$ cat src/rtl/mips_pkg.sv
// Shared MIPS32 core constants: ALU opcodes, operand-B select encodings and
// the forwarding hit test used by the EX-side operand muxes.
package mips_pkg;

    localparam int DATA_W = 32;

    localparam logic [3:0] ALU_ADD  = 4'b0000;
    localparam logic [3:0] ALU_SUB  = 4'b1000;
    localparam logic [3:0] ALU_SLL  = 4'b0001;
    localparam logic [3:0] ALU_SLT  = 4'b0010;
    localparam logic [3:0] ALU_SLTU = 4'b0011;
    localparam logic [3:0] ALU_XOR  = 4'b0100;
    localparam logic [3:0] ALU_SRL  = 4'b0101;
    localparam logic [3:0] ALU_SRA  = 4'b1101;
    localparam logic [3:0] ALU_OR   = 4'b0110;
    localparam logic [3:0] ALU_AND  = 4'b0111;

    localparam logic [1:0] B_SEL_RT    = 2'b00;
    localparam logic [1:0] B_SEL_IMM   = 2'b01;
    localparam logic [1:0] B_SEL_SHAMT = 2'b10;
    localparam logic [1:0] B_SEL_RS    = 2'b11;

    localparam logic [4:0] REG_ZERO = 5'd0;

    // $0 is hardwired to zero, so a write to it never produces a forward.
    function automatic logic fwd_hit(input logic wr, input logic [4:0] dst, input logic [4:0] src);
        return wr && (dst == src) && (dst != REG_ZERO);
    endfunction

endpackage

$ cat src/rtl/id_ex_operand_stage_if.sv
// Decode-to-EX bundle: decoded operands/control from ID, load-use hold back to ID.
interface id_ex_operand_stage_if;
    import mips_pkg::*;

    logic              valid;
    logic [4:0]        rs_addr;
    logic [4:0]        rt_addr;
    logic              uses_rt;
    logic [DATA_W-1:0] rs_data;
    logic [DATA_W-1:0] rt_data;
    logic [DATA_W-1:0] imm;
    logic [4:0]        shamt;
    logic              a_sel;
    logic [1:0]        b_sel;
    logic [3:0]        alu_op;
    logic [4:0]        rd_addr;
    logic              reg_write;
    logic              mem_read;
    logic              mem_write;
    logic              load_use_stall;

    modport master (
        output valid, rs_addr, rt_addr, uses_rt, rs_data, rt_data, imm, shamt,
               a_sel, b_sel, alu_op, rd_addr, reg_write, mem_read, mem_write,
        input  load_use_stall
    );

    modport slave (
        input  valid, rs_addr, rt_addr, uses_rt, rs_data, rt_data, imm, shamt,
               a_sel, b_sel, alu_op, rd_addr, reg_write, mem_read, mem_write,
        output load_use_stall
    );

endinterface

$ cat src/rtl/id_ex_operand_stage_fwd_mux.sv
// One source operand's bypass: EX/MEM beats MEM/WB beats the registered value.
module fwd_mux
    import mips_pkg::*;
(
    input  logic [DATA_W-1:0] reg_data,
    input  logic [4:0]        src_addr,
    input  logic              exm_reg_write,
    input  logic [4:0]        exm_rd_addr,
    input  logic [DATA_W-1:0] exm_result,
    input  logic              mwb_reg_write,
    input  logic [4:0]        mwb_rd_addr,
    input  logic [DATA_W-1:0] mwb_result,
    output logic [DATA_W-1:0] fwd_data
);

    always_comb begin
        fwd_data = reg_data;
        if (fwd_hit(exm_reg_write, exm_rd_addr, src_addr))
            fwd_data = exm_result;
        else if (fwd_hit(mwb_reg_write, mwb_rd_addr, src_addr))
            fwd_data = mwb_result;
    end

endmodule

$ cat src/rtl/id_ex_operand_stage.sv
// ID/EX pipeline register with EX-side operand forwarding, ALU operand selection
// and load-use hazard detection / bubble insertion.
module id_ex_operand_stage
    import mips_pkg::*;
#(
    parameter int CNT_W = 16
) (
    input  logic                   clk,
    input  logic                   rst_n,
    input  logic                   stall,
    input  logic                   flush,
    id_ex_operand_stage_if.slave   id,
    input  logic                   exm_reg_write,
    input  logic [4:0]             exm_rd_addr,
    input  logic [DATA_W-1:0]      exm_result,
    input  logic                   mwb_reg_write,
    input  logic [4:0]             mwb_rd_addr,
    input  logic [DATA_W-1:0]      mwb_result,
    output logic                   ex_valid,
    output logic [DATA_W-1:0]      alu_a,
    output logic [DATA_W-1:0]      alu_b,
    output logic [3:0]             alu_op,
    output logic [DATA_W-1:0]      ex_store_data,
    output logic [4:0]             ex_rd_addr,
    output logic                   ex_reg_write,
    output logic                   ex_mem_read,
    output logic                   ex_mem_write,
    output logic [CNT_W-1:0]       bubble_count
);

    logic              vld_p1;
    logic [4:0]        rs_addr_p1, rt_addr_p1, rd_addr_p1, shamt_p1;
    logic [DATA_W-1:0] rs_data_p1, rt_data_p1, imm_p1;
    logic              a_sel_p1;
    logic [1:0]        b_sel_p1;
    logic [3:0]        alu_op_p1;
    logic              reg_write_p1, mem_read_p1, mem_write_p1;
    logic [CNT_W-1:0]  bubble_cnt;
    logic              load_use;
    logic [DATA_W-1:0] rs_fwd, rt_fwd;

    function automatic logic [CNT_W-1:0] sat_inc(input logic [CNT_W-1:0] v);
        return (&v) ? v : v + {{(CNT_W-1){1'b0}}, 1'b1};
    endfunction

    assign load_use = id.valid && vld_p1 && mem_read_p1 && (rd_addr_p1 != REG_ZERO) &&
                      ((rd_addr_p1 == id.rs_addr) || (id.uses_rt && (rd_addr_p1 == id.rt_addr)));
    assign id.load_use_stall = load_use;

    // ---- ID -> EX register (stage p1) ----
    always_ff @(posedge clk or negedge rst_n) begin
        if (!rst_n) begin
            vld_p1       <= 1'b0;
            rs_addr_p1   <= '0;
            rt_addr_p1   <= '0;
            rd_addr_p1   <= '0;
            shamt_p1     <= '0;
            rs_data_p1   <= '0;
            rt_data_p1   <= '0;
            imm_p1       <= '0;
            a_sel_p1     <= 1'b0;
            b_sel_p1     <= '0;
            alu_op_p1    <= '0;
            reg_write_p1 <= 1'b0;
            mem_read_p1  <= 1'b0;
            mem_write_p1 <= 1'b0;
            bubble_cnt   <= '0;
        end else if (flush) begin
            vld_p1       <= 1'b0;
            reg_write_p1 <= 1'b0;
            mem_read_p1  <= 1'b0;
            mem_write_p1 <= 1'b0;
        end else if (!stall) begin
            if (load_use) begin
                vld_p1       <= 1'b0;
                reg_write_p1 <= 1'b0;
                mem_read_p1  <= 1'b0;
                mem_write_p1 <= 1'b0;
                bubble_cnt   <= sat_inc(bubble_cnt);
            end else begin
                vld_p1       <= id.valid;
                rs_addr_p1   <= id.rs_addr;
                rt_addr_p1   <= id.rt_addr;
                rd_addr_p1   <= id.rd_addr;
                shamt_p1     <= id.shamt;
                rs_data_p1   <= id.rs_data;
                rt_data_p1   <= id.rt_data;
                imm_p1       <= id.imm;
                a_sel_p1     <= id.a_sel;
                b_sel_p1     <= id.b_sel;
                alu_op_p1    <= id.alu_op;
                reg_write_p1 <= id.reg_write;
                mem_read_p1  <= id.mem_read;
                mem_write_p1 <= id.mem_write;
            end
        end
    end

    // ---- EX operand forwarding and selection (combinational after p1) ----
    fwd_mux u_fwd_rs (
        .reg_data      (rs_data_p1),
        .src_addr      (rs_addr_p1),
        .exm_reg_write (exm_reg_write),
        .exm_rd_addr   (exm_rd_addr),
        .exm_result    (exm_result),
        .mwb_reg_write (mwb_reg_write),
        .mwb_rd_addr   (mwb_rd_addr),
        .mwb_result    (mwb_result),
        .fwd_data      (rs_fwd)
    );

    fwd_mux u_fwd_rt (
        .reg_data      (rt_data_p1),
        .src_addr      (rt_addr_p1),
        .exm_reg_write (exm_reg_write),
        .exm_rd_addr   (exm_rd_addr),
        .exm_result    (exm_result),
        .mwb_reg_write (mwb_reg_write),
        .mwb_rd_addr   (mwb_rd_addr),
        .mwb_result    (mwb_result),
        .fwd_data      (rt_fwd)
    );

    always_comb begin
        alu_b = rs_fwd;
        case (b_sel_p1)
            B_SEL_RT:    alu_b = rt_fwd;
            B_SEL_IMM:   alu_b = imm_p1;
            B_SEL_SHAMT: alu_b = {{(DATA_W-5){1'b0}}, shamt_p1};
            default:     alu_b = rs_fwd;
        endcase
    end

    assign alu_a         = a_sel_p1 ? rt_fwd : rs_fwd;
    assign ex_store_data = rt_fwd;
    assign ex_valid      = vld_p1;
    assign alu_op        = alu_op_p1;
    assign ex_rd_addr    = rd_addr_p1;
    assign ex_reg_write  = reg_write_p1 & vld_p1;
    assign ex_mem_read   = mem_read_p1 & vld_p1;
    assign ex_mem_write  = mem_write_p1 & vld_p1;
    assign bubble_count  = bubble_cnt;

endmodule
$ cat src/flat_wrapper.sv
// flat-port wrapper written by rule: the top's interface ports become plain ports
module id_ex_operand_stage_flat import mips_pkg::*;
#(
    parameter int CNT_W = 16
)
  (clk, rst_n, stall, flush, exm_reg_write, exm_rd_addr, exm_result, mwb_reg_write, mwb_rd_addr, mwb_result, ex_valid, alu_a, alu_b, alu_op, ex_store_data, ex_rd_addr, ex_reg_write, ex_mem_read, ex_mem_write, bubble_count, id_valid, id_rs_addr, id_rt_addr, id_uses_rt, id_rs_data, id_rt_data, id_imm, id_shamt, id_a_sel, id_b_sel, id_alu_op, id_rd_addr, id_reg_write, id_mem_read, id_mem_write, id_load_use_stall);
  id_ex_operand_stage_if id_i ();
  input  logic clk;
  input  logic rst_n;
  input  logic stall;
  input  logic flush;
  input  logic exm_reg_write;
  input  logic [4:0] exm_rd_addr;
  input  logic [DATA_W-1:0] exm_result;
  input  logic mwb_reg_write;
  input  logic [4:0] mwb_rd_addr;
  input  logic [DATA_W-1:0] mwb_result;
  output logic ex_valid;
  output logic [DATA_W-1:0] alu_a;
  output logic [DATA_W-1:0] alu_b;
  output logic [3:0] alu_op;
  output logic [DATA_W-1:0] ex_store_data;
  output logic [4:0] ex_rd_addr;
  output logic ex_reg_write;
  output logic ex_mem_read;
  output logic ex_mem_write;
  output logic [CNT_W-1:0] bubble_count;
  input wire logic [$bits(id_i.valid)-1:0] id_valid;
  input wire logic [$bits(id_i.rs_addr)-1:0] id_rs_addr;
  input wire logic [$bits(id_i.rt_addr)-1:0] id_rt_addr;
  input wire logic [$bits(id_i.uses_rt)-1:0] id_uses_rt;
  input wire logic [$bits(id_i.rs_data)-1:0] id_rs_data;
  input wire logic [$bits(id_i.rt_data)-1:0] id_rt_data;
  input wire logic [$bits(id_i.imm)-1:0] id_imm;
  input wire logic [$bits(id_i.shamt)-1:0] id_shamt;
  input wire logic [$bits(id_i.a_sel)-1:0] id_a_sel;
  input wire logic [$bits(id_i.b_sel)-1:0] id_b_sel;
  input wire logic [$bits(id_i.alu_op)-1:0] id_alu_op;
  input wire logic [$bits(id_i.rd_addr)-1:0] id_rd_addr;
  input wire logic [$bits(id_i.reg_write)-1:0] id_reg_write;
  input wire logic [$bits(id_i.mem_read)-1:0] id_mem_read;
  input wire logic [$bits(id_i.mem_write)-1:0] id_mem_write;
  output wire logic [$bits(id_i.load_use_stall)-1:0] id_load_use_stall;
  assign id_i.valid = id_valid;
  assign id_i.rs_addr = id_rs_addr;
  assign id_i.rt_addr = id_rt_addr;
  assign id_i.uses_rt = id_uses_rt;
  assign id_i.rs_data = id_rs_data;
  assign id_i.rt_data = id_rt_data;
  assign id_i.imm = id_imm;
  assign id_i.shamt = id_shamt;
  assign id_i.a_sel = id_a_sel;
  assign id_i.b_sel = id_b_sel;
  assign id_i.alu_op = id_alu_op;
  assign id_i.rd_addr = id_rd_addr;
  assign id_i.reg_write = id_reg_write;
  assign id_i.mem_read = id_mem_read;
  assign id_i.mem_write = id_mem_write;
  assign id_load_use_stall = id_i.load_use_stall;
  id_ex_operand_stage #(.CNT_W(CNT_W)) u_core (.clk(clk), .rst_n(rst_n), .stall(stall), .flush(flush), .id(id_i), .exm_reg_write(exm_reg_write), .exm_rd_addr(exm_rd_addr), .exm_result(exm_result), .mwb_reg_write(mwb_reg_write), .mwb_rd_addr(mwb_rd_addr), .mwb_result(mwb_result), .ex_valid(ex_valid), .alu_a(alu_a), .alu_b(alu_b), .alu_op(alu_op), .ex_store_data(ex_store_data), .ex_rd_addr(ex_rd_addr), .ex_reg_write(ex_reg_write), .ex_mem_read(ex_mem_read), .ex_mem_write(ex_mem_write), .bubble_count(bubble_count));
endmodule
$ cat config.mk
export PLATFORM = ihp-sg13g2
export DESIGN_NAME = id_ex_operand_stage_flat
export DESIGN_NICKNAME = d
export VERILOG_FILES = /design/src/rtl/mips_pkg.sv /design/src/rtl/id_ex_operand_stage_if.sv /design/src/rtl/id_ex_operand_stage_fwd_mux.sv /design/src/rtl/id_ex_operand_stage.sv /design/src/flat_wrapper.sv
export SDC_FILE = /design/constraint.sdc
export NUM_CORES = 1
export LEC_CHECK = 0
export ABC_AREA = 1
export BUFFER_PORTS_ARGS = -buffer_cell sg13g2_buf_2
export CORE_AREA = 25 25 164 235
export CTS_CLUSTER_SIZE = 8
export DETAILED_ROUTE_END_ITERATION = 6
export DIE_AREA = 0 0 189 260
export PLACE_DENSITY = 0.87
export SLEW_MARGIN = 40
export SYNTH_ARGS = -nofsm -noshare
export SYNTH_HDL_FRONTEND = slang
export SYNTH_SLANG_ARGS = --single-unit
$ cat constraint.sdc
create_clock -name clk -period 3.8 [get_ports clk]
set_input_delay 0.57 -clock clk [delete_from_list [all_inputs] [get_ports clk]]
set_output_delay 0.57 -clock clk [all_outputs]
set_load 0.1 [all_outputs]
After elaboration in Yosys (flattened, before gate mapping)
Index checks and enable logic that the tools add are counted.
{"block": "op_classes", "muxes": 18, "addsub": 1, "n_bitwise": 7, "n_eq_ne": 9, "n_reduce_logical": 21}
{"operator": "2-to-1 mux 32 bit", "count": 5}
{"operator": "case mux 32 bit (3 select lines)", "count": 1}
{"operator": "== test 5 bit", "count": 6}
{"operator": "adder 16 x 1 -> 16 bit (second input constant)", "count": 1}
{"operator": "AND reduction 16 bit", "count": 1}
{"operator": "nonzero test 5 bit", "count": 3}
{"operator": "logical AND 1 bit", "count": 13}
{"operator": "2-to-1 mux 1 bit", "count": 12}
{"operator": "NOT 1 bit", "count": 4}
{"operator": "AND reduction 4 bit", "count": 1}
{"operator": "bitwise AND 1 bit", "count": 3}
{"operator": "AND reduction 3 bit", "count": 1}
{"operator": "== test 2 x 1 -> 1 bit (second input constant)", "count": 1}
{"operator": "== test 2 bit (second input constant)", "count": 1}
{"operator": "logical NOT 2 bit", "count": 1}
{"operator": "!= test 2 x 1 -> 1 bit (second input constant)", "count": 1}
{"operator": "logical OR 1 bit", "count": 1}
{"block": "word_totals", "regBits": 143, "wordCells": 71, "out_inout_bits": 126, "input_bits": 208}

Longest topological paths before layout
Gate-level depths: netlist of the first run.
{"block": "depth", "depth_word": 7, "ltp_mapped": 13, "mapped_depth_nobuf": 11}

By module
Synthesis of the first run repeated with hierarchy kept, for this count alone.
{"block": "unflattened", "hier_cells": 1163, "area_unflattened_um2": 17005.9}
{"mod": "id_ex_operand_stage", "area_per_inst_um2": 12364.7, "n_inst": 1, "seq_area_each_um2": 7005.4, "cells_per_inst": 609}
{"mod": "fwd_mux", "area_per_inst_um2": 2320.6, "n_inst": 2, "seq_area_each_um2": 0.0, "cells_per_inst": 277}

Worst setup path before layout of the first run
No wires, ideal clock.
{"block": "synth_path", "path_type": "input port to output port", "startpoint": "in mwb_rd_addr[3]", "endpoint": "out alu_b[23]", "required_time_ns": 3.230, "setup_slack_ns": 0.848, "arrival_ns": 2.382, "cell_stages": 13, "path_cell_list": "inv_1 -> nand2b_1 -> nor4_1 -> nor2_1 -> nand2_1 -> buf_1 -> inv_1 -> buf_1 -> a21oi_1 -> nand2_1 -> and2_1 -> nand2_1 -> nand3_1"}
{"block": "synth_between", "elab_chain_cells": 6, "elab_cells_between_ends": 12, "cone_classes": "eq/ne: 2; mux: 5; reduce/logical: 5"}
{"item": "start, declared", "line": "flat_wrapper.sv:16", "text": "input logic [4:0] mwb_rd_addr;"}
{"item": "== test 5 bit", "line": "mips_pkg.sv:27", "text": "return wr && (dst == src) && (dst != REG_ZERO);"}
{"item": "logical AND 1 bit", "line": "mips_pkg.sv:27"}
{"item": "logical AND 1 bit (*)", "line": "mips_pkg.sv:27"}
{"item": "2-to-1 mux 32 bit (*)", "line": "id_ex_operand_stage_fwd_mux.sv:20", "text": "else if (fwd_hit(mwb_reg_write, mwb_rd_addr, src_addr))"}
{"item": "2-to-1 mux 32 bit (*)", "line": "id_ex_operand_stage_fwd_mux.sv:18", "text": "if (fwd_hit(exm_reg_write, exm_rd_addr, src_addr))"}
{"item": "named net ex_store_data[23]", "line": "flat_wrapper.sv:22", "text": "output logic [DATA_W-1:0] ex_store_data;"}
{"item": "case mux 32 bit (3 select lines) (*)", "line": "id_ex_operand_stage.sv:126", "text": "case (b_sel_p1)"}
{"item": "end, declared", "line": "flat_wrapper.sv:20", "text": "output logic [DATA_W-1:0] alu_b;"}
Mark *: on every way through the listed nets, which the timed path passes. The rest lies on a longest branch.

Final worst setup path of the first run
{"block": "layout_path", "startpoint": "in exm_rd_addr[1]", "endpoint": "out alu_a[12]"}
{"block": "layout_between", "elab_chain_cells": 5, "elab_cells_between_ends": 10, "cone_classes": "eq/ne: 2; mux: 3; reduce/logical: 5"}
{"item": "start, declared", "line": "flat_wrapper.sv:13", "text": "input logic [4:0] exm_rd_addr;"}
{"item": "== test 5 bit", "line": "mips_pkg.sv:27"}
{"item": "logical AND 1 bit (2 in series)", "line": "mips_pkg.sv:27"}
{"item": "2-to-1 mux 32 bit", "line": "id_ex_operand_stage_fwd_mux.sv:18"}
{"item": "2-to-1 mux 32 bit (*)", "line": "id_ex_operand_stage.sv:134", "text": "assign alu_a = a_sel_p1 ? rt_fwd : rs_fwd;"}
{"item": "end, declared", "line": "flat_wrapper.sv:19", "text": "output logic [DATA_W-1:0] alu_a;"}
Every way passes the cells marked *; elsewhere a longest branch is shown, timed or not.

==> impl_metrics.env, run 1 <==
export IMPL_timing_final_crit_period_ps=3001
export IMPL_place_gp_congestion=0.5981
export IMPL_setup_tns_ps=0
export IMPL_ys_flop_type="dfrbpq_1"
export IMPL_yosysWarnings=1
export IMPL_hold_buffers=0
export IMPL_die_x_um=189
export IMPL_fanout_violations=1
export IMPL_p_comb_frac=0.296
export IMPL_post_dp_cell_area_mm2=0.01913
export IMPL_clkLatencyLatePin_ps=370
export IMPL_intPower_w=0.003899
export IMPL_hold_violations=0
export IMPL_core_area_mm2=0.02874
export IMPL_num_nets_final=1766
export IMPL_syn_avg_cell_area_um2=14.03
export IMPL_grt_pass1_wl_um=70190
export IMPL_min_to="u_core.rs_data_p1[14]"
export IMPL_finish_utilization=0.7208
export IMPL_die_area_mm2=0.04914
export IMPL_track_usage=0.1270
export IMPL_r2r_end="u_core.bubble_count[7]"
export IMPL_power_frac_clock=0.312
export IMPL_wire_per_inst_um=30.34
export IMPL_rows=55
export IMPL_cp_data_required_time_ps=3230
export IMPL_cts_root_buffer="buf_8"
export IMPL_netlist_instances=1126
export IMPL_critPathLaunchType="input pin"
export IMPL_switchingPower_w=0.001947
export IMPL_overflow=0
export IMPL_fin_worst_skew_ps=9.669
export IMPL_leakage_nw=656.9
export IMPL_grt_pass1_vias=9280
export IMPL_ff2ff_path_depth=11
export IMPL_cts_tree="done"
export IMPL_synth_top_cells_by_count="nand2_1 (293), dfrbpq_1 (143), inv_1 (105)"
export IMPL_switching_share=0.3330
export IMPL_drtIter0Drc=956
export IMPL_synth_seq_cells=143
export IMPL_cts_resized=0
export IMPL_maxSlewViolCount=0
export IMPL_synth_most_common_cell="nand2_1"
export IMPL_hp_start="u_core.rs_data_p1[14]"
export IMPL_wl_metal4_um=3961
export IMPL_diodes=0
export IMPL_initial_core_util=0.5496
export IMPL_cp_end_kind="output port"
export IMPL_crit_path_max_fanout=8
export IMPL_cp_startpoint="exm_rd_addr[1]"
export IMPL_fmax_mhz=333.3
export IMPL_synth_distinct_cells=25
export IMPL_ys_seq_area_frac=0.4435
export IMPL_htreeDepth=5
export IMPL_hp_class="flip-flop to flip-flop"
export IMPL_antenna_found_initial=0
export IMPL_routed_wirelength_um=47660
export IMPL_die_h_um=260
export IMPL_dr_pass1_iters=5
export IMPL_r2r_slack_ps=1280
export IMPL_ant_nets=0
export IMPL_critPathKind="input pin to output port"
export IMPL_whs_ps=296.2
export IMPL_fin_area_mm2=0.02072
export IMPL_max_cap_violations=0
export IMPL_tap_cells=0
export IMPL_ys_top_cells_by_area="dfrbpq_1 (44%), nand2_1 (13%), mux2_1 (9.4%)"
export IMPL_synth_fp_nets=1334
export IMPL_drive_gt1_frac=0.2603
export IMPL_grt_max_degree=17
export IMPL_synth_top_area_share=0.4435
export IMPL_vdd_drop_max_mv=6.858
export IMPL_io_buffers=333
export IMPL_rsz0062_at_grt="no"
export IMPL_dr_wl_metal3_um=19440
export IMPL_numCtsBuffers=49
export IMPL_worst_pin_slew_ps=401.7
export IMPL_holdPathStages=2
export IMPL_reg2reg_from="u_core.bubble_count[0]"
export IMPL_cts_setup_buffers=0
export IMPL_clockBufferDepth=3
export IMPL_yosys_area_top_type="dfrbpq_1"
export IMPL_status="complete, but fails checks"
export IMPL_pwr_share_seq=0.392
export IMPL_io_pin_count=334
export IMPL_drc=0
export IMPL_area_delta_synth_final_pct=31.15
export IMPL_violations="fanout limit"
export IMPL_viasPerCell=6.115
export IMPL_worst_ep_arrival_time_ps=2430
export IMPL_syn_area_mm2=0.01579
export IMPL_p_per_area_mw_per_mm2=282.3
export IMPL_dr_total_vias=9607
export IMPL_clkTransAtPathRegs_ps=30
export IMPL_cts_sinks=143
export IMPL_maxSlewHeadroom=0.8398
export IMPL_setup_viol=0
export IMPL_period_share=0.7896
export IMPL_post_dp_hpwl_um=38740
export IMPL_metal2_length_um=24160
export IMPL_fillers=1347
[registers in the layout, summed over array words and instances, names as in the netlist, 2 cells and up]
signal	count
u_core.rt_addr_p1	5
u_core.alu_op	4
u_core.imm_p1	32
u_core.shamt_p1	5
u_core.ex_rd_addr	5
u_core.bubble_count	16
u_core.rs_addr_p1	5
u_core.b_sel_p1	2
u_core.rs_data_p1	32
u_core.rt_data_p1	32
[power groups by stage]
stage / clock network, W / logic, W / registers (W)
floorplan: 0 / 0.00125 / 0.00233
global placement: 0 / 0.00170 / 0.00230
detailed placement: 0 / 0.00172 / 0.00230
CTS: 0.00183 / 0.00173 / 0.00229
global route: 0.00191 / 0.00182 / 0.00231
finish: 0.00183 / 0.00173 / 0.00229
[cells by family after synthesis]
logic type      after synthesis  share of synthesized area
simple gates                512                     0.2601
compound gates              196                     0.1144
flops                       143                     0.4435
buf+inv                     174                    0.07031
xor+xnor                     19                    0.01746
mux                          82                    0.09420
[how the worst max path moves through the flow]
stage	to	slack [ps]	cells after the start
after floorplan	alu_b[23]	850	13
final	alu_a[12]	800	14
after global routing	alu_a[18]	580	14
after global placement	alu_a[12]	770	14
after detailed placement	alu_a[18]	770	14
after CTS	alu_a[18]	770	14
[through the flow]
stage                     instances  setup slack [ps]  power, W
after floorplan                1126             847.6  0.003572
after global placement         1507             769.2  0.003994
after detailed placement       1507             774.3  0.004020
after CTS                      1571             768.1  0.005855
after global routing           1571             582.2  0.006033
final                          1571             799.3  0.005847
[worst max-delay path, cell delays in order]
cell and delay, ps:
buf_2 80, xor2_1 100, or2_1 110, nor4_1 300
buf_1 230, buf_1 170, buf_1 130, buf_1 170
a21oi_1 60, nand2_1 50, and2_1 110, nand2_1 60
o21ai_1 50, buf_2 240
[layer usage]
layer	up-vias	part of all wire	global-route usage
Metal1	4661	-	-
Metal2	4416	0.51	0.3340
Metal3	516	0.41	0.1805
Metal4	14	0.083	0.01161
Metal5	-	0.0019	0
[area by class of cell]
class / count / area, µm² / share of cell area
clock buffer: 49 / 1504 / 0.07261
clock inverter: 15 / 81.65 / 0.003941
inverter: 105 / 571.5 / 0.02759
multi-input combinational: 809 / 7679 / 0.3707
sequential: 143 / 7005 / 0.3382
timing repair buffer: 450 / 3874 / 0.1870
[cells in the final DEF, fill, tap and decap left out, types with 8 or more instances in the layout]
cell	Yosys	routed
a21oi_1	103	103
a22oi_1	10	10
and2_1	32	32
buf_1	65	115
buf_16	0	16
buf_2	0	335
buf_8	1	33
dfrbpq_1	143	143
inv_1	105	120
mux2_1	82	82
nand2_1	293	293
nand2_2	22	22
nand3_1	82	82
nor2_1	49	49
nor2b_1	8	8
o21ai_1	81	81
xnor2_1	8	8
xor2_1	11	11
(Power assumes the default switching activity.)
==> run 2, diff against run 1 <==
Settings changed: CORE_AREA 25 25 164 235 to 25 25 169 243, DIE_AREA 0 0 189 260 to 0 0 194 268, PLACE_DENSITY 0.87 to 0.81.
Clock period 3.8 ns to 3.1 ns, I/O delays scaled along.
==> impl_metrics.env, run 2 (synthesis results as in run 1) <==
export IMPL_r2r_slack_ps=730
export IMPL_post_dp_hpwl_um=39110
export IMPL_violations="fanout limit"
export IMPL_routed_wirelength_um=47020
export IMPL_p_per_area_mw_per_mm2=342.9
export IMPL_setup_viol=0
export IMPL_final_common_cell="buf_2"
export IMPL_area_delta_synth_final_pct=36.42
export IMPL_cp_data_required_time_ps=2630
export IMPL_largestRegisters="u_core.imm_p1 x32, u_core.rs_data_p1 x32, u_core.rt_data_p1 x32"
export IMPL_clockBufferDepth=3
export IMPL_die_area_mm2=0.05199
export IMPL_period_share=0.8771
export IMPL_hp_start="id_rs_data[1]"
export IMPL_worst_ep_arrival_time_ps=2250
export IMPL_max_cap_violations=0
export IMPL_io_buffers=333
export IMPL_cts_setup_buffers=0
export IMPL_track_usage=0.1177
export IMPL_ant_nets=0
export IMPL_reg2reg_from="u_core.bubble_count[0]"
export IMPL_status="complete, but fails checks"
export IMPL_min_to="u_core.rs_data_p1[1]"
export IMPL_finish_utilization=0.6968
export IMPL_timing_final_crit_period_ps=2719
export IMPL_most_common_layout_cells="buf_2 (316), nand2_1 (293), dfrbpq_1 (143)"
export IMPL_hp_class="input pin to flip-flop"
export IMPL_overflow=0
export IMPL_cts_root_buffer="buf_8"
export IMPL_rsz0062_at_grt="no"
export IMPL_multi_input_area_mm2=0.007689
export IMPL_r2r_end="u_core.bubble_count[1]"
export IMPL_dr_pass1_iters=5
export IMPL_drc=0
export IMPL_vdd_drop_max_mv=7.460
export IMPL_wire_per_inst_um=29.66
export IMPL_tap_cells=0
export IMPL_clkTransAtPathRegs_ps=30
export IMPL_hold_violations=0
export IMPL_grt_max_degree=17
export IMPL_grt_pass1_wl_um=68310
export IMPL_regArea_mm2=0.007005
export IMPL_crit_path_max_fanout=8
export IMPL_cts_tree="done"
export IMPL_die_h_um=268
export IMPL_diodes=0
export IMPL_rows=57
export IMPL_viasPerCell=5.944
export IMPL_antenna_found_initial=0
export IMPL_hold_buffers=0
export IMPL_setup_tns_ps=0
export IMPL_fanout_violations=1
export IMPL_cts_resized=0
export IMPL_cts_sinks=143
export IMPL_ff2ff_path_depth=11
export IMPL_critPathKind="flip-flop to output port"
export IMPL_drtIter0Drc=747
export IMPL_core_area_mm2=0.03092
export IMPL_io_pin_count=334
export IMPL_die_x_um=194
export IMPL_worst_pin_slew_ps=479.8
export IMPL_numCtsBuffers=49
export IMPL_num_nets_final=1780
export IMPL_clkLatencyLatePin_ps=360
export IMPL_cp_end_kind="output port"
export IMPL_fmax_mhz=367.8
export IMPL_grt_pass1_vias=9097
export IMPL_leakage_nw=770.1
export IMPL_initial_core_util=0.5108
export IMPL_dr_total_vias=9422
export IMPL_place_gp_congestion=0.5812
export IMPL_maxSlewHeadroom=0.8086
export IMPL_htreeDepth=5
export IMPL_fillers=1446
export IMPL_critPathLaunchType="flip-flop"
export IMPL_maxSlewViolCount=0
export IMPL_fin_worst_skew_ps=7.235
export IMPL_drive_gt1_frac=0.2669
export IMPL_holdPathStages=3
run 2: cell count changes in the layout (fill, tap and decap cells not counted):
cell    delta
nor4_2     +1
buf_4      +1
nor4_1     -1
buf_2     -19
buf_1      +1
buf_8     +20
buf_16    +11
run 2: where the power goes:
group / switching, W / internal [W] / total, W
Clock: 0.000687 / 0.00154 / 0.00223
Sequential: 0.0000848 / 0.00272 / 0.00281
Combinational: 0.00164 / 0.000713 / 0.00235
run 2: area by class of cell:
type                    instances  share of cell area
clock buffers                  49             0.06981
clock inverters                15            0.003789
repair buffers                464              0.2179
multi-input cells             809              0.3569
flip-flops and latches        143              0.3251
inverters                     105             0.02653
run 2: critical path, cell delays in order (launching register included):
cell and delay (ps):
dfrbpq_1 190, inv_1 80, a22oi_1 100, o21ai_1 60
nor3_1 100, nand2_1 170, inv_1 240, buf_2 150
buf_1 170, a21oi_1 100, nand2_1 50, and2_1 110
nand2_1 60, o21ai_1 60, buf_2 250
run 2: worst max path at each step:
stage                                     from         to  slack (ps)  cells past startpoint
after floorplan                 mwb_rd_addr[3]  alu_b[23]         360                     13
after global placement          exm_rd_addr[1]  alu_b[11]         290                     11
after detailed placement        exm_rd_addr[1]  alu_b[11]         250                     11
after CTS                 u_core.rt_addr_p1[3]  alu_b[11]         130                     11
after global routing      u_core.rt_addr_p1[2]  alu_a[18]         120                     14
final                     u_core.rt_addr_p1[2]  alu_a[17]         380                     14
run 2: routing by layer:
metal | vias up | wire length [µm] | global-route usage
Metal1 | 4691 | - | -
Metal2 | 4386 | 24960 | 0.3071
Metal3 | 343 | 19630 | 0.1710
Metal4 | 2 | 2427 | 0.006128
Metal5 | - | 1 | 0
run 2: through the flow:
stage / instance area [µm²] / setup WS [ps] / std cells / hold WS [ps] / power, W
after floorplan: 15790 / 357.6 / 1126 / 267.7 / 0.004378
after global placement: 19950 / 287.0 / 1521 / 281.9 / 0.005143
after detailed placement: 19950 / 254.4 / 1521 / 285.8 / 0.005169
after CTS: 21540 / 134.5 / 1585 / 256.0 / 0.007396
after global routing: 21550 / 124.9 / 1585 / 252.1 / 0.007613
final: 21550 / 381.0 / 1585 / 276.6 / 0.007389
==> run 3, diff against run 2 <==
==> constraint.sdc (replaced) <==
create_clock -name clk -period 3.1 [get_ports clk]
set_input_delay 0.155 -clock clk [delete_from_list [all_inputs] [get_ports clk]]
set_output_delay 0.155 -clock clk [all_outputs]
set_load 0.1 [all_outputs]
==> impl_metrics.env, run 3 (synthesis results as in run 1) <==
export IMPL_ff2ff_path_depth=11
export IMPL_setup_tns_ps=0
export IMPL_die_x_um=194
export IMPL_viasPerCell=5.949
export IMPL_maxSlewViolCount=0
export IMPL_leakage_nw=723.8
export IMPL_clkTransAtPathRegs_ps=30
export IMPL_grt_pass1_wl_um=74300
export IMPL_final_common_cell="buf_2"
export IMPL_die_h_um=268
export IMPL_area_delta_synth_final_pct=44.38
export IMPL_overflow=0
export IMPL_crit_path_max_fanout=8
export IMPL_critPathCapture="alu_a[2]"
export IMPL_fillers=1303
export IMPL_io_pin_count=334
export IMPL_maxSlewHeadroom=0.7079
export IMPL_io_buffers=333
export IMPL_rsz0062_at_grt="no"
export IMPL_diodes=0
export IMPL_rows=57
export IMPL_num_nets_final=1896
export IMPL_reg2reg_from="u_core.bubble_count[0]"
export IMPL_place_gp_congestion=0.5886
export IMPL_grt_pass1_vias=9831
export IMPL_fin_worst_skew_ps=6.740
export IMPL_timing_final_crit_period_ps=2653
export IMPL_ant_nets=0
export IMPL_die_area_mm2=0.05199
export IMPL_violations="fanout limit"
export IMPL_drtIter0Drc=956
export IMPL_dr_total_vias=10120
export IMPL_setup_viol=0
export IMPL_cp_startpoint="u_core.rt_addr_p1[3]"
export IMPL_track_usage=0.1268
export IMPL_cp_end_kind="output port"
export IMPL_wire_per_inst_um=29.71
export IMPL_r2r_slack_ps=760
export IMPL_clockBufferDepth=3
export IMPL_cts_root_buffer="buf_8"
export IMPL_hp_class="input pin to flip-flop"
export IMPL_max_cap_violations=0
export IMPL_p_per_area_mw_per_mm2=319.5
export IMPL_largestRegisters="u_core.imm_p1 x32, u_core.rs_data_p1 x32, u_core.rt_data_p1 x32"
export IMPL_cp_data_required_time_ps=2940
export IMPL_power_w=0.007285
export IMPL_grt_max_degree=17
export IMPL_cts_sinks=143
export IMPL_cts_tree="done"
export IMPL_drive_gt1_frac=0.2404
export IMPL_initial_core_util=0.5108
export IMPL_worst_ep_arrival_time_ps=2500
export IMPL_hold_violations=0
export IMPL_metal2_length_um=25950
export IMPL_cts_setup_buffers=0
export IMPL_core_area_mm2=0.03092
export IMPL_dr_pass1_iters=5
export IMPL_post_dp_hpwl_um=38580
export IMPL_fmax_mhz=377.0
export IMPL_numCtsBuffers=49
export IMPL_critPathKind="flip-flop to output port"
export IMPL_antenna_found_initial=0
export IMPL_cts_resized=0
export IMPL_hold_buffers=123
export IMPL_worst_pin_slew_ps=732.4
export IMPL_r2r_end="u_core.bubble_count[1]"
export IMPL_most_common_layout_cells="buf_2 (333), nand2_1 (293), dfrbpq_1 (143)"
export IMPL_routed_wirelength_um=50540
export IMPL_tap_cells=0
export IMPL_regArea_mm2=0.007005
export IMPL_period_share=0.8557
export IMPL_dr_wl_metal3_um=20690
export IMPL_critPathLaunchType="flip-flop"
export IMPL_drc=0
export IMPL_wl_metal4_um=3867
export IMPL_status="complete, but fails checks"
export IMPL_whs_ps=27.19
export IMPL_vdd_drop_max_mv=10.94
export IMPL_multi_input_area_mm2=0.007679
export IMPL_fanout_violations=1
export IMPL_clkLatencyLatePin_ps=360
export IMPL_htreeDepth=5
## run 3: cell types whose count changed in the layout (fill, tap and decap cells not counted)
cell,before,now
buf_16,27,16
buf_2,316,333
nor4_1,2,3
dlygate4sd3_1,0,124
nor4_2,1,0
buf_1,116,121
buf_8,53,34
## run 3: how the worst min path moves through the flow
stage / start / endpoint / slack, ps / cells past startpoint
finish: id_rt_data[2] / u_core.rt_data_p1[2] / 30 / 2
global placement: u_core.rs_data_p1[21] / u_core.rs_data_p1[21] / 280 / 2
global route: id_rt_data[2] / u_core.rt_data_p1[2] / 7 / 2
floorplan: rst_n / u_core.a_sel_p1 / 250 / 0
detailed placement: u_core.mem_write_p1 / u_core.mem_write_p1 / 290 / 2
CTS: id_rs_addr[4] / u_core.rs_addr_p1[4] / 0.4 / 2
## run 3: layout make-up
cell class	count	share of cell area
Clock buffer	49	0.06596
Clock inverter	15	0.003581
Inverter	105	0.02506
Multi-Input combinational cell	809	0.3367
Sequential cell	143	0.3072
Timing Repair Buffer	580	0.2615
## run 3: where the power goes
part	switching, W	internal, W
clock network	0.000698	0.00154
logic	0.00164	0.000600
registers	0.0000848	0.00272
total	0.00242	0.00486
## run 3: metal layers
layer | vias to the layer above | global-route usage | share of wire
Metal1 | 4928 | - | -
Metal4 | 11 | 0.01259 | 0.077
Metal5 | - | 0 | 0.00063
Metal3 | 511 | 0.1803 | 0.41
Metal2 | 4670 | 0.3297 | 0.51
## run 3: metrics by stage
step | util | setup slack (ps) | cell area (µm²) | instances
2_1_floorplan | - | 975.9 | 15790 | 1126
3_3_place_gp | 0.6207 | 921.1 | 19190 | 1513
3_5_place_dp | 0.6207 | 835.6 | 19190 | 1513
4_1_cts | 0.7369 | 480.0 | 22790 | 1700
5_1_grt | 0.7374 | 127.0 | 22800 | 1701
6_report | 0.7374 | 447.4 | 22800 | 1701
## run 3: worst max-delay path, cell delays in order (launching register included)
cell and delay, ps:
dfrbpq_1 220, inv_1 60, nand2_1 40, nand4_1 130
nor4_1 610, buf_4 310, buf_1 160, a21oi_1 60
nand2_1 40, and2_1 110, nand2_1 70, o21ai_1 70
buf_2 250
